## src/rtl/uart_tx_arbiter_pkg.sv

```systemverilog
// Shared types and constants for the UART transmit arbiter.
// HDR state exists only when UART_ARB_ID_PREFIX_EN is defined.
package uart_tx_arbiter_pkg;

  typedef enum logic [2:0] {
    IDLE,
    ARB,
`ifdef UART_ARB_ID_PREFIX_EN
    HDR,
`endif
    LOAD,
    WAIT_HI,
    WAIT_LO
  } arb_state_t;

  localparam logic [7:0] HDR_BASE = 8'hA0;

  function automatic logic [7:0] hdr_byte(
    input logic [7:0] id
  );
    return HDR_BASE | id;
  endfunction

endpackage

```

## src/rtl/uart_tx_arbiter_rr_picker.sv

```systemverilog
// Combinational round-robin picker: first set request
// bit found searching upward from last+1, wrapping.
module rr_picker #(
  parameter int NUM_REQ = 4,
  parameter int ID_W    = 2
) (
  input  logic [NUM_REQ-1:0] req,
  input  logic [ID_W-1:0]    last,
  output logic               found,
  output logic [ID_W-1:0]    idx
);

  always_comb begin : pick
    int j;
    found = 1'b0;
    idx   = '0;
    j     = 0;
    for (int k = 1; k <= NUM_REQ; k++) begin
      j = (int'(last) + k) % NUM_REQ;
      if (!found && req[j[ID_W-1:0]]) begin
        found = 1'b1;
        idx   = j[ID_W-1:0];
      end
    end
  end

endmodule

```

## src/rtl/uart_tx_arbiter.sv

```systemverilog
// Message-locked round-robin arbiter feeding one UART transmitter.
// Define UART_ARB_ID_PREFIX_EN to prefix each message with 8'hA0|id.
module uart_tx_arbiter
  import uart_tx_arbiter_pkg::*;
#(
  parameter int NUM_REQ = 4,
  parameter int ID_W    = 2
) (
  input  logic                 clk,
  input  logic                 rst,
  input  logic [NUM_REQ-1:0]   req_valid,
  input  logic [NUM_REQ-1:0]   req_last,
  input  logic [NUM_REQ*8-1:0] req_data,
  output logic [NUM_REQ-1:0]   req_ready,
  output logic                 tx_start,
  output logic [7:0]           tx_data,
  input  logic                 tx_busy,
  output logic                 grant_valid,
  output logic [ID_W-1:0]      grant_id
);

  arb_state_t      state, state_n;
  logic            grant_valid_n;
  logic [ID_W-1:0] grant_id_n;
  logic [ID_W-1:0] last_grant, last_grant_n;
  logic            last_flag, last_flag_n;

  logic            pick_found;
  logic [ID_W-1:0] pick_idx;

  logic            sel_valid;
  logic            sel_last;
  logic [7:0]      sel_data;

  rr_picker #(
    .NUM_REQ (NUM_REQ),
    .ID_W    (ID_W)
  ) u_pick (
    .req   (req_valid),
    .last  (last_grant),
    .found (pick_found),
    .idx   (pick_idx)
  );

  assign sel_valid = req_valid[grant_id];
  assign sel_last  = req_last[grant_id];
  assign sel_data  = req_data[grant_id*8 +: 8];

  always_ff @(posedge clk or posedge rst) begin
    if (rst) begin
      state       <= IDLE;
      grant_valid <= 1'b0;
      grant_id    <= '0;
      last_grant  <= ID_W'(NUM_REQ - 1);
      last_flag   <= 1'b0;
    end else begin
      state       <= state_n;
      grant_valid <= grant_valid_n;
      grant_id    <= grant_id_n;
      last_grant  <= last_grant_n;
      last_flag   <= last_flag_n;
    end
  end

  // last_flag remembers whether the byte in flight ends the message
  always_comb begin
    state_n       = state;
    grant_valid_n = grant_valid;
    grant_id_n    = grant_id;
    last_grant_n  = last_grant;
    last_flag_n   = last_flag;
    tx_start      = 1'b0;
    tx_data       = 8'h00;
    req_ready     = '0;
    unique case (state)
      IDLE: begin
        if (|req_valid) state_n = ARB;
      end
      ARB: begin
        if (pick_found) begin
          grant_valid_n = 1'b1;
          grant_id_n    = pick_idx;
`ifdef UART_ARB_ID_PREFIX_EN
          state_n       = HDR;
`else
          state_n       = LOAD;
`endif
        end else begin
          state_n = IDLE;
        end
      end
`ifdef UART_ARB_ID_PREFIX_EN
      HDR: begin
        if (!tx_busy) begin
          tx_start    = 1'b1;
          tx_data     = hdr_byte(8'(grant_id));
          last_flag_n = 1'b0;
          state_n     = WAIT_HI;
        end
      end
`endif
      LOAD: begin
        if (sel_valid && !tx_busy) begin
          tx_start            = 1'b1;
          tx_data             = sel_data;
          req_ready[grant_id] = 1'b1;
          last_flag_n         = sel_last;
          state_n             = WAIT_HI;
        end
      end
      WAIT_HI: begin
        if (tx_busy) state_n = WAIT_LO;
      end
      WAIT_LO: begin
        if (!tx_busy) begin
          if (last_flag) begin
            last_grant_n  = grant_id;
            grant_valid_n = 1'b0;
            state_n       = IDLE;
          end else begin
            state_n = LOAD;
          end
        end
      end
      default: state_n = IDLE;
    endcase
  end

endmodule

```

## config.mk

```make
export PLATFORM = asap7
export DESIGN_NAME = uart_tx_arbiter
export DESIGN_NICKNAME = d
export VERILOG_FILES = /design/src/rtl/uart_tx_arbiter_pkg.sv /design/src/rtl/uart_tx_arbiter_rr_picker.sv /design/src/rtl/uart_tx_arbiter.sv
export SDC_FILE = /design/constraint.sdc
export NUM_CORES = 1
export LEC_CHECK = 0
export ABC_AREA = 1
export ABC_CLOCK_PERIOD_IN_PS = 285
export BUFFER_PORTS_ARGS = -buffer_cell BUFx2_ASAP7_75t_R
export CORE_MARGIN = 2
export CORE_UTILIZATION = 30
export CORNER = BC
export CTS_BUF_LIST = BUFx16f_ASAP7_75t_R
export CTS_CLUSTER_SIZE = 20
export DETAILED_ROUTE_END_ITERATION = 7
export PLACE_DENSITY = 0.54
export SLEW_MARGIN = 20
export SYNTH_ARGS = -nofsm -noshare
export SYNTH_HDL_FRONTEND = slang
export SYNTH_SLANG_ARGS = --single-unit
```

## constraint.sdc

```tcl
# times in ps, capacitances in fF
create_clock -name clk -period 285 [get_ports clk]
set_input_delay 14.25 -clock clk [delete_from_list [all_inputs] [get_ports clk]]
set_output_delay 14.25 -clock clk [all_outputs]
set_load 5 [all_outputs]
```

## asap7_excerpts/config.mk

```make
# From asap7/config.mk (excerpt)
# The design's config.mk overrides what is set with ?=.
export DONT_USE_CELLS          = *x1p*_ASAP7* *xp*_ASAP7*
export DONT_USE_CELLS          += SDF* ICG*
export PLACE_DENSITY ?= 0.60
export MIN_ROUTING_LAYER       ?= M2
export MIN_CLK_ROUTING_LAYER   ?= M4
export MAX_ROUTING_LAYER       ?= M7
```

## asap7_excerpts/tech.lef

```lef
# From asap7/lef/asap7_tech_1x_201209.lef (excerpt)
LAYER M1
  TYPE ROUTING ;
  DIRECTION VERTICAL ;
  PITCH 0.036 ;
  WIDTH 0.018 ;
END M1
LAYER M2
  TYPE ROUTING ;
  DIRECTION HORIZONTAL ;
  WIDTH 0.018 ;
  PITCH 0.045 0.036 ;
END M2
LAYER M3
  TYPE ROUTING ;
  DIRECTION VERTICAL ;
  PITCH 0.036 ;
  WIDTH 0.018 ;
END M3
LAYER M4
  TYPE ROUTING ;
  DIRECTION HORIZONTAL ;
  PITCH 0.048 ;
  WIDTH 0.024 ;
END M4
LAYER M5
  TYPE ROUTING ;
  DIRECTION VERTICAL ;
  PITCH 0.048 ;
  WIDTH 0.024 ;
END M5
LAYER M6
  TYPE ROUTING ;
  DIRECTION HORIZONTAL ;
  PITCH 0.064 ;
  WIDTH 0.032 ;
END M6
LAYER M7
  TYPE ROUTING ;
  DIRECTION VERTICAL ;
  PITCH 0.064 ;
  WIDTH 0.032 ;
  TYPE ROUTING ;
  DIRECTION VERTICAL ;
END M7
# From asap7/lef/asap7sc7p5t_28_R_1x_220121a.lef (excerpt)
SITE asap7sc7p5t
  CLASS CORE ;
  SIZE 0.054 BY 0.270 ;
END asap7sc7p5t
```

## asap7_excerpts/setRC.tcl

```tcl
# From asap7/setRC.tcl (excerpt)
# kohm/um and fF/um, for estimates until the routed wires are extracted.
set_layer_rc -layer M2 -resistance 4.62311E-02 -capacitance 1.84542E-01
set_layer_rc -layer M3 -resistance 3.63251E-02 -capacitance 1.53955E-01
set_layer_rc -layer M4 -resistance 2.03083E-02 -capacitance 1.89434E-01
set_layer_rc -layer M5 -resistance 1.93005E-02 -capacitance 1.71593E-01
set_layer_rc -layer M6 -resistance 1.18619E-02 -capacitance 1.76146E-01
set_layer_rc -layer M7 -resistance 1.25311E-02 -capacitance 1.47030E-01
set_wire_rc -signal -resistance 3.23151E-02 -capacitance 1.73323E-01
set_wire_rc -clock -resistance 5.13971E-02 -capacitance 1.44549E-01
```

## asap7_excerpts/cells.lib

```liberty
/* Parts of the Liberty data used for synthesis and timing (excerpt, values as in the source). It
   holds, for a selection of cell families, the type with the most instances after synthesis of the
   first run. It also covers part of the worst setup path after synthesis of the first run. Some of
   that path's arcs have their delay table, with only the index points near the path's slews and
   loads. The other tables are samples, cut to their first index points. Units and nominal
   conditions, the same in each file, are given once. Other cells, attributes and tables are
   omitted. */
/* asap7/lib/NLDM/asap7sc7p5t_AO_RVT_FF_nldm_211120.lib.gz */
library (asap7sc7p5t_AO_RVT_FF_nldm_211120) {
  delay_model : table_lookup;
  capacitive_load_unit (1,ff);
  leakage_power_unit : "1pW";
  time_unit : "1ps";
  voltage_unit : "1V";
  input_threshold_pct_fall : 50;
  input_threshold_pct_rise : 50;
  nom_temperature : 0;
  nom_voltage : 0.77;
  output_threshold_pct_fall : 50;
  output_threshold_pct_rise : 50;
  slew_lower_threshold_pct_fall : 10;
  slew_lower_threshold_pct_rise : 10;
  slew_upper_threshold_pct_fall : 90;
  slew_upper_threshold_pct_rise : 90;
  operating_conditions (PVT_0P77V_0C) {
    process : 1;
    temperature : 0;
    voltage : 0.77;
  }
  lu_table_template (delay_template_7x7_x1) {
    variable_1 : input_net_transition;
    variable_2 : total_output_net_capacitance;
  }
  power_lut_template (power_template_7x7_x1) {
    variable_1 : input_transition_time;
    variable_2 : total_output_net_capacitance;
  }
  cell (AO22x1_ASAP7_75t_R) {
    area : 0.13122;
    leakage_power () {
      value : 71.8776;
    }
    pin (Y) {
      direction : output;
      function : "(A1 * A2) + (B1 * B2)";
      internal_power () {
        related_pin : "B2";
        when : "(!A1 * !A2 * B1)";
        rise_power (power_template_7x7_x1) {
          index_1 ("5, 10, 20");
          index_2 ("0.72, 1.44, 2.88");
          values ( \
            "0.130916, 0.136269, 0.142077", \
            "0.126474, 0.131515, 0.137393", \
            "0.122539, 0.12591, 0.13069" \
          );
        }
      }
    }
    pin (A1) {
      direction : input;
      capacitance : 0.415121;
    }
    pin (A2) {
      direction : input;
      capacitance : 0.451093;
    }
    pin (B1) {
      direction : input;
      capacitance : 0.439486;
    }
    pin (B2) {
      direction : input;
      capacitance : 0.466129;
    }
  }
  cell (AOI21x1_ASAP7_75t_R) {
    area : 0.11664;
    pin (Y) {
      direction : output;
      function : "(!A1 * !B) + (!A2 * !B)";
      timing () {
        related_pin : "A2";
        timing_sense : negative_unate;
        timing_type : combinational;
        cell_rise (delay_template_7x7_x1) {
          index_1 ("10, 20");
          index_2 ("0.72, 1.44, 2.88");
          values ( \
            "8.77546, 10.6628, 14.3608", \
            "10.5845, 12.7651, 16.7629" \
          );
        }
      }
    }
    pin (A1) {
      direction : input;
      capacitance : 1.23979;
    }
    pin (A2) {
      direction : input;
      capacitance : 1.08977;
    }
    pin (B) {
      direction : input;
      capacitance : 1.24162;
    }
  }
}
/* asap7/lib/NLDM/asap7sc7p5t_INVBUF_RVT_FF_nldm_220122.lib.gz */
library (asap7sc7p5t_INVBUF_RVT_FF_nldm_211120) {
  cell (INVx1_ASAP7_75t_R) {
    area : 0.04374;
    leakage_power () {
      value : 32.6162;
    }
    pin (Y) {
      direction : output;
      function : "!A";
    }
    pin (A) {
      direction : input;
      capacitance : 0.683716;
    }
  }
}
/* asap7/lib/NLDM/asap7sc7p5t_SIMPLE_RVT_FF_nldm_211120.lib.gz */
library (asap7sc7p5t_SIMPLE_RVT_FF_nldm_250407) {
  lu_table_template (delay_template_7x7) {
    variable_1 : input_net_transition;
    variable_2 : total_output_net_capacitance;
  }
  power_lut_template (power_template_7x7) {
    variable_1 : input_transition_time;
    variable_2 : total_output_net_capacitance;
  }
  cell (NAND2x1_ASAP7_75t_R) {
    area : 0.08748;
    cell_leakage_power : 73.0228;
    leakage_power () {
      value : 73.0228;
    }
    pin (Y) {
      direction : output;
      function : "(!A) + (!B)";
      timing () {
        related_pin : "B";
        timing_sense : negative_unate;
        timing_type : combinational;
        cell_fall (delay_template_7x7) {
          index_1 ("5, 10, 20");
          index_2 ("0.72, 1.44, 2.88");
          values ( \
            "5.07962, 6.60964, 9.56679", \
            "6.2146, 8.04685, 11.0664", \
            "7.52647, 9.95867, 13.8238" \
          );
        }
      }
      internal_power () {
        related_pin : "B";
        rise_power (power_template_7x7) {
          index_1 ("5, 10");
          index_2 ("0.72, 1.44, 2.88");
          values ( \
            "0.258992, 0.283162, 0.305277", \
            "0.236216, 0.257186, 0.281577" \
          );
        }
      }
    }
    pin (A) {
      direction : input;
      capacitance : 1.07898;
    }
    pin (B) {
      direction : input;
      capacitance : 1.08055;
    }
  }
  cell (NOR2x1_ASAP7_75t_R) {
    area : 0.08748;
    cell_leakage_power : 45.8729;
    leakage_power () {
      value : 45.8729;
    }
    pin (Y) {
      direction : output;
      function : "(!A * !B)";
    }
    pin (A) {
      direction : input;
      capacitance : 1.08944;
    }
    pin (B) {
      direction : input;
      capacitance : 1.10419;
    }
  }
  cell (NOR2x2_ASAP7_75t_R) {
    area : 0.1458;
    pin (Y) {
      direction : output;
      function : "(!A * !B)";
      timing () {
        related_pin : "B";
        timing_sense : negative_unate;
        timing_type : combinational;
        cell_rise (delay_template_7x7) {
          index_1 ("20, 40");
          index_2 ("1.44, 2.88, 5.76");
          values ( \
            "9.25752, 12.0381, 16.54", \
            "11.6423, 15.2468, 21.14" \
          );
        }
      }
    }
    pin (A) {
      direction : input;
      capacitance : 2.10831;
    }
    pin (B) {
      direction : input;
      capacitance : 2.22658;
    }
  }
}
/* asap7/lib/NLDM/asap7sc7p5t_SEQ_RVT_FF_nldm_220123.lib */
library (asap7sc7p5t_SEQ_RVT_FF_nldm_220123) {
  lu_table_template (delay_template_7x7) {
    variable_1 : input_net_transition;
    variable_2 : total_output_net_capacitance;
  }
  cell (DFFASRHQNx1_ASAP7_75t_R) {
    area : 0.37908;
    pin (QN) {
      direction : output;
      function : "IQN";
      timing () {
        related_pin : "CLK";
        timing_sense : non_unate;
        timing_type : rising_edge;
        cell_fall (delay_template_7x7) {
          index_1 ("5, 10, 20");
          index_2 ("0.72, 1.44, 2.88");
          values ( \
            "36.5224, 40.4407, 46.7566", \
            "38.0546, 41.9779, 48.2945", \
            "40.8568, 44.7739, 51.0991" \
          );
        }
      }
    }
    pin (CLK) {
      direction : input;
      capacitance : 0.503152;
    }
    pin (D) {
      direction : input;
      capacitance : 0.623429;
    }
    pin (RESETN) {
      direction : input;
      capacitance : 0.802909;
    }
    pin (SETN) {
      direction : input;
      capacitance : 1.16446;
    }
    ff (IQN,IQNN) {
      clear : "!SETN";
      clocked_on : "CLK";
      next_state : "!D";
      preset : "!RESETN";
    }
  }
}
```

=== Word-level counts from Yosys, hierarchy flattened ===
Index checks and enable logic that the tools add are counted.

* Input bits: 43
* Bits in registers: 9
* Word-level logic and storage cells: 83
* Memories: 0
* Output and inout bits: 16
* Memory bits (writable): 0
* Bits in latches: 0
* Memory bits (read-only): 0

* Order comparisons: 6
* Shifts and indexed selects: 1
* Bitwise logic cells: 1
* Reductions and logical operators: 17
* Multipliers: 0
* Div/mod/pow operators: 0
* Add/subtract/negate cells: 4
* Equal/unequal tests: 10
* Mux-type cells: 39

{| class="wikitable"
|+ Operator list
! operator !! number
|-
| 32-bit by 6-bit variable part select with 8-bit output || 1
|-
| 1-bit two-way mux || 16
|-
| 8-bit two-way mux || 2
|-
| 2-bit by 3-bit < comparator with 1-bit output (second input constant) || 5
|-
| 3-bit one-hot mux with 5 select lines || 1
|-
| 1-bit binary-select mux with 2-bit select || 6
|-
| 2-bit two-way mux || 6
|-
| 3-bit two-way mux || 4
|-
| 2-bit inequality test (second input constant) || 6
|-
| 4-bit two-way mux || 2
|-
| 4-bit AND reduction || 2
|-
| 3-bit by 2-bit == test with 1-bit output (second input constant) || 2
|-
| 1-bit logical AND || 5
|-
| 2-bit by 1-bit adder with 2-bit output (second input constant) || 2
|-
| 2-bit adder (second input constant) || 2
|-
| 1-bit zero test || 4
|-
| 2-bit AND reduction || 2
|-
| 4-bit OR reduction || 1
|-
| 3-bit by 1-bit == test with 1-bit output (second input constant) || 1
|-
| 3-bit == test (second input constant) || 1
|-
| 3-bit zero test || 1
|-
| 3-bit AND reduction || 1
|-
| 1-bit demux with 2-bit select || 1
|-
| 2-bit by 1-bit greater-or-equal comparator with 1-bit output (second input constant) || 1
|-
| other kinds (3) || 3
|}

=== Logic depth before layout (Yosys ltp) ===
Gate-level depths: netlist of the first run.

* Depth in word-level cells: 15
* Depth in mapped cells: 9
* Mapped depth without buffers: 8

=== Cells and area by module ===
Synthesis of the first run repeated with hierarchy kept, for this count alone.

* Cell total of the unflattened synthesis: 173
* Area, all modules: 19.873 sq um

{| class="wikitable"
|+ By module, submodules not included
! module !! area an instance (sq um) !! cells an instance !! instances !! seq. area each (sq um)
|-
| uart_tx_arbiter || 14.420 || 118 || 1 || 3.412
|-
| rr_picker || 5.453 || 55 || 1 || 0.000
|}

=== Worst setup path after synthesis of the first run ===
Ideal clock, no wire load.

* Path kind: register to output
* From: register grant_id[0]
* To: output port tx_data[0]
* Arrival time: 161.3 ps
* Required time: 270.8 ps
* Cell stages (with the launch flop): 9
* Path buffers: 2
* Path slack: 109.4 ps
* Path through: DFFASRHQNx1 -> BUFx3 -> INVx4 -> NAND2x1 -> AOI21x1 -> OAI21x1 -> NOR2x2 -> BUFx6f -> OA21x2

* Word-level cells in the longest chain between the ends: 5
* Elaborated cells between the ends (all ways): 6
* Those cells by class: shift: 1; mux: 4; reduce/logical: 1

{| class="wikitable"
|+ Ends and longest elaborated chain
! what !! RTL line !! text
|-
| from (decl) || uart_tx_arbiter.sv:19 || <nowiki>output logic [ID_W-1:0] grant_id</nowiki>
|-
| from (signal assigned) || uart_tx_arbiter.sv:59 || <nowiki>grant_id <= grant_id_n;</nowiki>
|-
| parallel branches: the longest is 3 deep, another holds 32-bit by 6-bit variable part select with 8-bit output || n/a ||
|-
| 8-bit two-way mux * || uart_tx_arbiter.sv:103 || <nowiki>if (sel_valid && !tx_busy) begin</nowiki>
|-
| 8-bit two-way mux * || uart_tx_arbiter.sv:75 || <nowiki>unique case (state)</nowiki>
|-
| to (decl) || uart_tx_arbiter.sv:16 || <nowiki>output logic [7:0] tx_data,</nowiki>
|}

Mark *: on every way between the ends. The select of a mux whose other input is x is not followed.

=== Worst setup path after layout of the first run ===
* From: register grant_id[0]
* To: output port req_ready[1]

* Word-level cells in the longest chain between the ends: 6
* Elaborated cells between the ends (all ways): 10
* Those cells by class: order compare: 2; mux: 6; reduce/logical: 2

{| class="wikitable"
|+ Ends and longest elaborated chain
! what !! RTL line !! text
|-
| 2-bit by 3-bit < comparator with 1-bit output (not written as such) / 2-bit by 1-bit greater-or-equal comparator with 1-bit output (equally long branches) || uart_tx_arbiter.sv:106 || <nowiki>req_ready[grant_id] = 1'b1;</nowiki>
|-
| 1-bit logical AND (not written as such) || uart_tx_arbiter.sv:106 ||
|-
| 1-bit two-way mux (not written as such) || uart_tx_arbiter.sv:106 ||
|-
| 1-bit demux with 2-bit select || uart_tx_arbiter.sv:106 ||
|-
| 4-bit two-way mux * || uart_tx_arbiter.sv:103 ||
|-
| 4-bit two-way mux * || uart_tx_arbiter.sv:75 ||
|-
| to (decl) || uart_tx_arbiter.sv:14 || <nowiki>output logic [NUM_REQ-1:0] req_ready,</nowiki>
|}

Mark *: on every way between the ends. The rest lies on a longest branch, timed or not. The select of a mux whose other input is x is not followed.

=== The excerpt's cells in the synthesized netlist of the first run ===
{| class="wikitable"
|+ Cells by type
! library cell !! number !! area of all instances (sq um)
|-
| NAND2x1 || 26 || 2.274
|-
| NOR2x1 || 19 || 1.662
|-
| INVx1 || 19 || 0.831
|-
| AO22x1 || 17 || 2.231
|-
| AOI21x1 || 11 || 1.283
|-
| DFFASRHQNx1 || 9 || 3.412
|-
| NOR2x2 || 5 || 0.729
|-
| types not in the excerpt (20) || 61 || 7.377
|-
| total || 167 || 19.800
|}

=== Worst setup path after synthesis of the first run, arc by arc ===
Ideal clock, no wire load.

* Path kind: register to output
* Clock arrival at the launching flip-flop: 0.0 ps

{| class="wikitable"
|+ Arcs
! library cell !! pins !! edges !! slew at the input (ps) !! fanout !! output load (fF) !! cell delay (ps) !! output arrival (ps)
|-
| DFFASRHQNx1 || CLK->QN || rise->fall || 0.0 || 1 || 0.69 || 34.8 || 34.8
|-
| BUFx3 || A->Y || fall->fall || 14.2 || 6 || 7.41 || 20.8 || 55.6
|-
| INVx4 || A->Y || fall->rise || 15.5 || 6 || 9.96 || 13.3 || 68.9
|-
| NAND2x1 || B->Y || rise->fall || 18.4 || 1 || 1.09 || 8.5 || 77.4
|-
| AOI21x1 || A2->Y || fall->rise || 10.9 || 1 || 1.08 || 9.9 || 87.3
|-
| OAI21x1 || A2->Y || rise->fall || 16.0 || 3 || 3.87 || 14.7 || 102.0
|-
| NOR2x2 || B->Y || fall->rise || 23.5 || 6 || 4.70 || 15.6 || 117.6
|-
| BUFx6f || A->Y || rise->rise || 20.8 || 10 || 11.31 || 20.0 || 137.5
|-
| OA21x2 || B->Y || rise->rise || 15.0 || 1 || 5.00 || 23.8 || 161.3
|}

* Arrival time: 161.3 ps
* Required time: 270.8 ps
* Path slack: 109.4 ps

==> results of run 1 <==
worst max-delay path: cells and delay by family, from the launching register on:
| kind | cells | cell delay [ps] |
|---|---|---|
| and+or+nand+nor | 3 | 60 |
| DFF | 1 | 62 |
| AOI/OAI and AO/OA | 2 | 30 |
| buffers and inverters | 2 | 34 |
registers in the layout (all words and copies together) (netlist names):
signal / count
last_grant: 2
last_flag: 1
grant_id: 2
grant_valid: 1
state: 3
cell families after synthesis:
| group | Yosys count | synth area share (%) |
|---|---|---|
| AND/OR/NAND/NOR | 75 | 39.6 |
| XOR/XNOR | 2 | 1.77 |
| AO/OA/AOI/OAI | 52 | 31.7 |
| buffers and inverters | 28 | 9.43 |
| flip-flops | 9 | 17.2 |
| other | 1 | 0.221 |
Yosys cell counts, drive strengths merged:
cell type / count
XNOR2: 1
INV: 22
NOR3: 1
AO22: 17
AOI211: 1
AO21: 2
OA21: 8
AND3: 3
NAND2: 34
DFFASRHQN: 9
AOI221: 1
AND2: 7
OR2: 1
AOI21: 11
XOR2: 1
OAI21: 12
NOR2: 24
TIEHI: 1
NAND3: 5
BUF: 6
layout make-up:
| class | count | share of cell area [%] |
|---|---|---|
| multi-input cells | 129 | 54.9 |
| flip-flops and latches | 9 | 12.9 |
| repair buffers | 59 | 16.4 |
| clock inverters | 1 | 0.166 |
| well taps | 58 | 6.42 |
| inverters | 22 | 4.04 |
| clock buffers | 3 | 3.65 |
| tie cells | 9 | 1.49 |
stage by stage:
step	instances	power [W]	worst slack, ps
finish	290	0.000732	53.0
global route	290	0.000765	42.1
CTS	290	0.000739	49.9
detailed placement	286	0.000616	71.0
global placement	286	0.000618	71.0
floorplan	175	0.000575	109
report_power, final:
group	total (W)	leakage, nW	internal, W	switching [W]
Clock	0.000121	0.995	0.0000963	0.0000251
Combinational	0.000482	13.1	0.000182	0.000301
Sequential	0.000128	1.06	0.0000806	0.0000472
Total	0.000732	15.2	0.000358	0.000373
worst max-delay path by stage:
stage | slack, ps | depth (start not counted) | end
after global routing | 42 | 7 | req_ready[0]
after detailed placement | 71 | 8 | grant_id[1]
after floorplan | 109 | 8 | tx_data[0]
final | 53 | 7 | req_ready[1]
after CTS | 50 | 7 | req_ready[1]
after global placement | 71 | 7 | grant_id[1]
metal layers:
| metal | up-vias | global-route usage, % | routed length [um] |
|---|---|---|---|
| M3 | 96 | 6.93 | 197 |
| M5 | 0 | 0.959 | 13 |
| M7 | - | 0 | 0 |
| M2 | 845 | 10.7 | 229 |
| M1 | 671 | - | - |
| M6 | 0 | 0 | 0 |
| M4 | 13 | 1.90 | 64 |
==> flow_summary.ini, run 1 <==
[sta]
setup_viol = 0
fin_tns_setup_ps = 0
min_period_over_period_pct = 81.4
slew_violations = 0
slew-limit-headroom_pct = 69.3
hold_violations = 1
max_clock_freq_mhz = 4310
hold_ws_ps = -0.421
timing.final.crit_period_ps = 232
finClkSkew_ps = 0.669
rsz0062_at_grt = no
worst_pin_slew_ps = 98.4

[critical_path]
crit-reg2reg-launch = last_grant[0]
crit_type = flop to primary output
arrival_ps = 218
cp-startpoint = grant_id[0]
start_kind = flop
r2r_cells = 7
required_ps = 271
slowest_delay_ps = 62
rrSetupSlack_ps = 70
r2r-end = grant_id[1]
crit_fanout = 15
path_cells = INVx4, NAND2x1, AOI21x1, OAI21x1, NOR2x2, AND2x2, BUFx2
crit_slowest_cell = DFFASRHQNx1
cp-end-kind = primary output

[clock_tree]
cts_hold_buf = 0
cts_sinks = 9
cts_inserted_buffers = 3
cts_max_path_buffers = 2
postCtsResizedCells = 0
cts_root_buf = BUFx16f
cts_tree = built
clk_latency_ps = 27
clkTransAtPathRegs_ps = 6
htreeDepth = 1
cts_setup_buffers = 0

[die]
fp-row-count = 29
die_w_um = 12.1
start_util_pct = 31.4
ios = 59
die_area_sq_um = 147
core_area_sq_um = 63.0
fp.dieH_um = 12.1

[grt]
groute.usage.overall_pct = 4.19
grt_pass1_vias = 1475
grt_max_degree = 16
grt_remaining_overflow = 0
grt_pass1_wl_um = 804

[power]
p_per_area_nw_per_um2 = 27800
power_leakage_nw = 15.2
ir_drop_v = 0.00501

[final_layout]
regArea_sq_um = 3.41
drive_gt1_share_pct = 40.5
fin_nets = 276
final_cell_mix = BUFx2 (58), NAND2x1 (26), INVx1 (20), NOR2x1 (19), AO22x1 (17)
fin_area_sq_um = 26.4
multi_input_area_sq_um = 14.5
num_antenna_cells = 0
layout_commonest_cell = BUFx2
num-fill-cells = 331
syn_to_final_growth_pct = 33.1
fin_util_pct = 41.8

[routing]
ant_nets = 0
drc = 0
avgViaCountPerCell = 5.60
avgRoutedWirePerCell_um = 1.74
wl_um = 504
route.vias.total = 1625
drtPass1Iterations = 2
drt-initial-drc-count = 15

[yosys]
ys_types = 27
syn_inst = 167
synth-seq-area-share_pct = 17.2
syn_avg_cell_area_sq_um = 0.119
yosys.area.top_type_share_pct = 17.2
synthTopCellsByArea = DFFASRHQNx1 (17%), NAND2x1 (11%), AO22x1 (11%), NOR2x1 (8.4%), OAI21x1 (7.1%)
yosys.area.top_type = DFFASRHQNx1
yosys_warnings = 1
ys_ff_latch = 9
syn_area_sq_um = 19.8

[outcome]
violations = negative hold slack
status = finished with violations

[flow_run]
cap_violations = 0

[place]
dpl-instance-area_sq_um = 25.4
port_buffers = 58
gp_congestion = 0.510
dp_hpwl_um = 451

[worst_hold_path]
hold_class = input pin to asynchronous set/reset pin
(Power assumes the default switching activity.)
==> run 2, diff against run 1 <==
- ABC_AREA: 1 -> 0
- ABC_CLOCK_PERIOD_IN_PS: 285 -> 200
- PLACE_DENSITY: 0.54 -> 0.58
- clock period: 285 -> 200 ps (I/O delays scaled with it)
==> run 2 against run 1 <==
The run ends with negative setup slack unresolved. Count of clock-buffer cells in the layout did not move. Final cell count shrank 2.1%. Power rose by 43%. Register-to-register slack worse by 52 ps. Worst setup slack got worse by 65 ps. Global-route usage grew 0.45 points. Highest routed layer unchanged. Core utilization increased by 6.7 points. Critical path type unchanged. Routed wire length is 2.8% lower. Critical endpoint is now tx_data[4]. Clock skew up 0.31 ps. Sequential share of layout area increased by 0.70 points. Sequential cell count is the same. Via count increased by 0.86%.
==> flow_summary.ini, run 2 <==
[final_layout]
fin_nets = 276
final_cell_mix = BUFx2 (48), AO21x1 (23), INVx1 (19), AND2x2 (19), BUFx3 (18)
num_antenna_cells = 0
largest_register_ffs = 3
regMostFlops = state
drive_gt1_share_pct = 59.1
fin_area_sq_um = 25.0
layout_commonest_cell = BUFx2
reg_top3 = state: 3 flops, grant_id: 2 flops, last_grant: 2 flops
syn_to_final_growth_pct = 52.2

[critical_path]
cp-end-kind = primary output
r2r-end = last_flag
r2r_cells = 8
required_ps = 190
crit_fanout = 7
arrival_ps = 202
crit-reg2reg-launch = grant_id[1]
crit_type = flop to primary output
start_kind = flop
rrSetupSlack_ps = 18

[yosys]
synth_most_common_cell = AO21x1
synth-seq-area-share_pct = 20.8
synthArstFlopShare_pct = 100
syn_area_sq_um = 16.4
ys_ff_latch = 9
synthTopCellsByCount = AO21x1 (23), AND2x2 (19), INVx1 (18)
yosys.area.top_type = DFFASRHQNx1
synthTopCellsByArea = DFFASRHQNx1 (21%), AO21x1 (12%), AND2x2 (10%), OA211x2 (8.5%), OA21x2 (7.5%)
syn_avg_cell_area_sq_um = 0.107
yosys.area.top_type_share_pct = 20.8
synth_flop_cell = DFFASRHQNx1
ys_types = 24
yosys_warnings = 1
syn_inst = 154

[sta]
slew-limit-headroom_pct = 80.4
slew_violations = 0
setup_slack_ps = -11.6
timing.final.crit_period_ps = 212
max_clock_freq_mhz = 4720
setup_viol = 12
worst_pin_slew_ps = 62.7
fin_tns_setup_ps = -117
min_period_over_period_pct = 106
rsz0062_at_grt = yes
hold_violations = 0
finClkSkew_ps = 0.980

[routing]
avgViaCountPerCell = 5.77
drtPass1Iterations = 2
route.vias.total = 1639
wl_um = 490
drt-initial-drc-count = 33
wl_m2_um = 164
drc = 0
dr_wl_m4_um = 31
ant_nets = 0
avgRoutedWirePerCell_um = 1.73
route.m3.wl_um = 202

[place]
gp_congestion = 0.537
dp_hpwl_um = 410
dpl-instance-area_sq_um = 22.6
port_buffers = 58

[worst_hold_path]
holdPathEnd = state[2]
hold_class = input pin to flop
whs_path_depth = 2
min_from = tx_busy

[power]
clockPowerShare_pct = 16.7
ir_drop_v = 0.00729
p_int_w = 0.000651
p_per_area_nw_per_um2 = 42000
switching_share_pct = 38.0
seqPwrFrac_pct = 14.3
power.total_w = 0.00105
combPwrFrac_pct = 69.0
power_switching_w = 0.000399
power_leakage_nw = 16.3

[die]
start_util_pct = 31.9
fp-row-count = 26
die_area_sq_um = 130
fp.dieH_um = 11.4
die_w_um = 11.4
core_area_sq_um = 51.6
ios = 59

[grt]
grt_max_degree = 18
grt_pass1_wl_um = 775
groute.usage.overall_pct = 4.64
grt_remaining_overflow = 0
grt_pass1_vias = 1547

[outcome]
violations = negative setup slack
status = finished with violations

[flow_run]
cap_violations = 0

[clock_tree]
clkTransAtPathRegs_ps = 6
clk_latency_ps = 27
cts_sinks = 9
cts_tree = built
cts_max_path_buffers = 2
cts_inserted_buffers = 3
cts_root_buf = BUFx16f
htreeDepth = 1
-- run 2: area by class of cell --
cell class | count | area, sq um
clock inverter | 1 | 0.0437
multi-input combinational | 115 | 11.2
inverter | 18 | 0.787
timing repair buffer | 77 | 6.68
clock buffer | 3 | 0.962
tie | 9 | 0.394
sequential | 9 | 3.41
tap | 52 | 1.52
fill | 304 | 26.6
-- run 2: power by group through the flow --
stage,clock network [W],logic (W),registers [W]
3_3_place_gp,0,0.000665,0.000150
4_1_cts,0.000177,0.000713,0.000151
2_1_floorplan,0,0.000556,0.000148
5_1_grt,0.000179,0.000758,0.000154
6_report,0.000175,0.000724,0.000151
3_5_place_dp,0,0.000667,0.000150
-- run 2: kinds of logic after synthesis --
logic type	Yosys count	synth area share [%]
and+or+nand+nor	58	31.5
other	1	0.266
buffers and inverters	29	10.7
DFF	9	20.8
AOI/OAI and AO/OA	56	35.8
xor gates and xnor gates	1	0.976
-- run 2: worst max-delay path, cell delays in order, from the launching register on --
cell and delay, ps:
DFFASRHQNx1 47, BUFx6f 19, NAND2x2 7, OA21x2 17, AOI211x1 18, BUFx3 22, OA211x2 28, BUFx6f 15
-- run 2: metrics by stage --
step	setup slack [ps]	hold slack, ps	util, %	std cells
final	-11.6	3.15	48.5	284
after global routing	-18.1	2.75	48.5	284
after CTS	-12.9	2.01	48.0	282
after detailed placement	4.61	24.1	43.9	272
after global placement	6.50	23.8	43.9	272
after floorplan	14.4	7.51	-	162
-- run 2: routing by layer --
metal	vias up	GRT usage (%)	share of wire (%)
M1	671	-	-
M2	834	8.15	33
M3	79	7.98	41
M4	55	1.64	6.3
M5	0	5.39	19
M6	0	0	0
M7	-	0	0
-- run 2: how the worst max path moves through the flow --
stage | depth (start not counted) | start | slack (ps) | end
6_report | 7 | grant_id[1] | -12 | tx_data[4]
3_5_place_dp | 7 | grant_id[1] | 5 | tx_data[4]
4_1_cts | 7 | grant_id[1] | -13 | tx_data[4]
3_3_place_gp | 7 | grant_id[1] | 6 | tx_data[2]
5_1_grt | 7 | grant_id[1] | -18 | tx_data[4]
2_1_floorplan | 5 | grant_id[0] | 14 | req_ready[0]
-- run 2: timing repair --
action	4_1_cts	5_1_grt
resized for setup	29	0
endpoints found under the setup margin	13	12
hold buffers	1	0
setup buffers	3	2
cloned	2	0
pin swaps	11	0
hold endpoints to repair	7	0
==> run 3, diff against run 2 <==
- PLACE_DENSITY: 0.58 -> 0.65
==> run 3 against run 2 <==
The run still ends with negative setup slack unresolved. Sequential power about the same. Register-to-register slack improved by 2 ps. Routed wire length decreased by 1.2%. Final cell count decreased by 1.8%. Power decreased by 2.6%. Highest routed layer unchanged.
==> flow_summary.ini, run 3 (synthesis results as in run 2) <==
[critical_path]
r2r_cells = 8
start_kind = flop
rrSetupSlack_ps = 20
r2r-end = last_flag
required_ps = 190
cp-end-kind = primary output
arrival_ps = 200
crit_type = flop to primary output
crit_fanout = 7
crit-reg2reg-launch = grant_id[1]

[grt]
grtUsagem2_pct = 7.59
grt_max_degree = 21
groute.usage.overall_pct = 4.45
busiest_layer = M3
grt_pass1_vias = 1576
grtUsagem3_pct = 7.59
grt_pass1_wl_um = 762
grt_remaining_overflow = 0
use_m4_pct = 1.82

[outcome]
violations = negative setup slack
status = finished with violations

[final_layout]
layout.cells.non_filler = 279
fin_util_pct = 47.7
regMostFlops = state
syn_to_final_growth_pct = 49.6
num-fill-cells = 275
fin_nets = 271
reg_top3 = state: 3 flops, grant_id: 2 flops, last_grant: 2 flops
multi_input_area_sq_um = 11.2
drive_gt1_share_pct = 58.1
regArea_sq_um = 3.41
final_cell_mix = BUFx2 (47), AO21x1 (23), INVx1 (19), AND2x2 (19), BUFx3 (14)
num_antenna_cells = 0
layout_commonest_cell = BUFx2
largest_register_ffs = 3

[routing]
avgRoutedWirePerCell_um = 1.73
route.m3.wl_um = 197
drc = 0
route.vias.total = 1601
wl_m2_um = 156
dr_wl_m4_um = 36
wl_um = 484
drt-initial-drc-count = 68
drtPass1Iterations = 4
avgViaCountPerCell = 5.74
ant_nets = 0

[worst_hold_path]
hold_class = input pin to flop
whs_path_depth = 2
min_from = tx_busy
holdPathEnd = state[2]

[power]
ir_drop_v = 0.00704
power_leakage_nw = 16.0
p_per_area_nw_per_um2 = 41600

[clock_tree]
cts_max_path_buffers = 2
cts_tree = built
htreeDepth = 1
clkTransAtPathRegs_ps = 6
cts_root_buf = BUFx16f
cts_inserted_buffers = 3
cts_sinks = 9
clk_latency_ps = 27

[die]
die_w_um = 11.4
fp.dieH_um = 11.4
die_area_sq_um = 130
core_area_sq_um = 51.6
ios = 59
start_util_pct = 31.9
fp-row-count = 26

[sta]
slew-limit-headroom_pct = 81.3
min_period_over_period_pct = 105
rsz0062_at_grt = yes
max_clock_freq_mhz = 4770
slew_violations = 0
setup_viol = 12
worst_pin_slew_ps = 59.9
timing.final.crit_period_ps = 210
setup_slack_ps = -9.68
hold_violations = 0
finClkSkew_ps = 0.775

[place]
port_buffers = 58
gp_congestion = 0.536
placedCellCount = 271
dp_hpwl_um = 406

[flow_run]
cap_violations = 0
## run 3: cell types whose count changed in the layout (fill, tap and decap cells not counted), sizes merged
cell	change
BUF	-5
## run 3: layout make-up
type	instances	share of cell area, %
Clock buffer	3	3.91
Clock inverter	1	0.178
Inverter	18	3.20
Multi-Input combinational cell	115	45.6
Sequential cell	9	13.9
Tap cell	52	6.17
Tie cell	9	1.60
Timing Repair Buffer	72	25.4
## run 3: worst max path at each step
stage	end	from	slack, ps	cells past startpoint
6_report	tx_data[5]	grant_id[1]	-10	7
5_1_grt	tx_data[2]	grant_id[1]	-17	7
4_1_cts	tx_data[5]	grant_id[1]	-10	7
3_5_place_dp	tx_data[3]	grant_id[1]	6	7
3_3_place_gp	tx_data[1]	grant_id[1]	8	7
2_1_floorplan	req_ready[0]	grant_id[0]	14	5
## run 3: layer usage
| metal | part of all wire (%) | vias up |
|---|---|---|
| M5 | 19 | 0 |
| M6 | 0 | 0 |
| M7 | 0 | - |
| M1 | - | 661 |
| M3 | 41 | 89 |
| M4 | 7.4 | 59 |
| M2 | 32 | 792 |
## run 3: per-stage QoR
| stage | area (sq um) | setup TNS, ps | hold WS (ps) | setup WS [ps] | power (W) |
|---|---|---|---|---|---|
| 6_report | 24.6 | -94.7 | 3.26 | -9.68 | 0.00102 |
| 5_1_grt | 24.6 | -176 | 3.99 | -17.1 | 0.00106 |
| 4_1_cts | 24.6 | -100 | 3.00 | -10.2 | 0.00103 |
| 3_5_place_dp | 22.5 | 0 | 23.2 | 5.63 | 0.000811 |
| 3_3_place_gp | 22.5 | 0 | 23.2 | 8.17 | 0.000808 |
| 2_1_floorplan | 16.8 | 0 | 7.51 | 14.4 | 0.000705 |
## run 3: repair_timing
item	in CTS	in global routing
gates resized for setup	31	0
gates cloned	1	0
pin swaps	10	0
endpoints found under the hold margin	7	0
setup buffers	2	0
setup endpoints to repair	12	12
hold buffers	1	0
## run 3: critical path, cell delays in order (launching register included)
cell and delay, ps:
DFFASRHQNx1 44, BUFx6f 20, NAND2x2 7, OA21x2 18, AOI211x1 17, BUFx3 22
OA211x2 28, BUFx6f 15
## run 3: where the power goes
part	internal [W]	switching, W	leakage [nW]
logic	0.000374	0.000325	14.0
clock network	0.000137	0.0000367	0.995
registers	0.000119	0.0000306	1.07
total	0.000630	0.000393	16.0
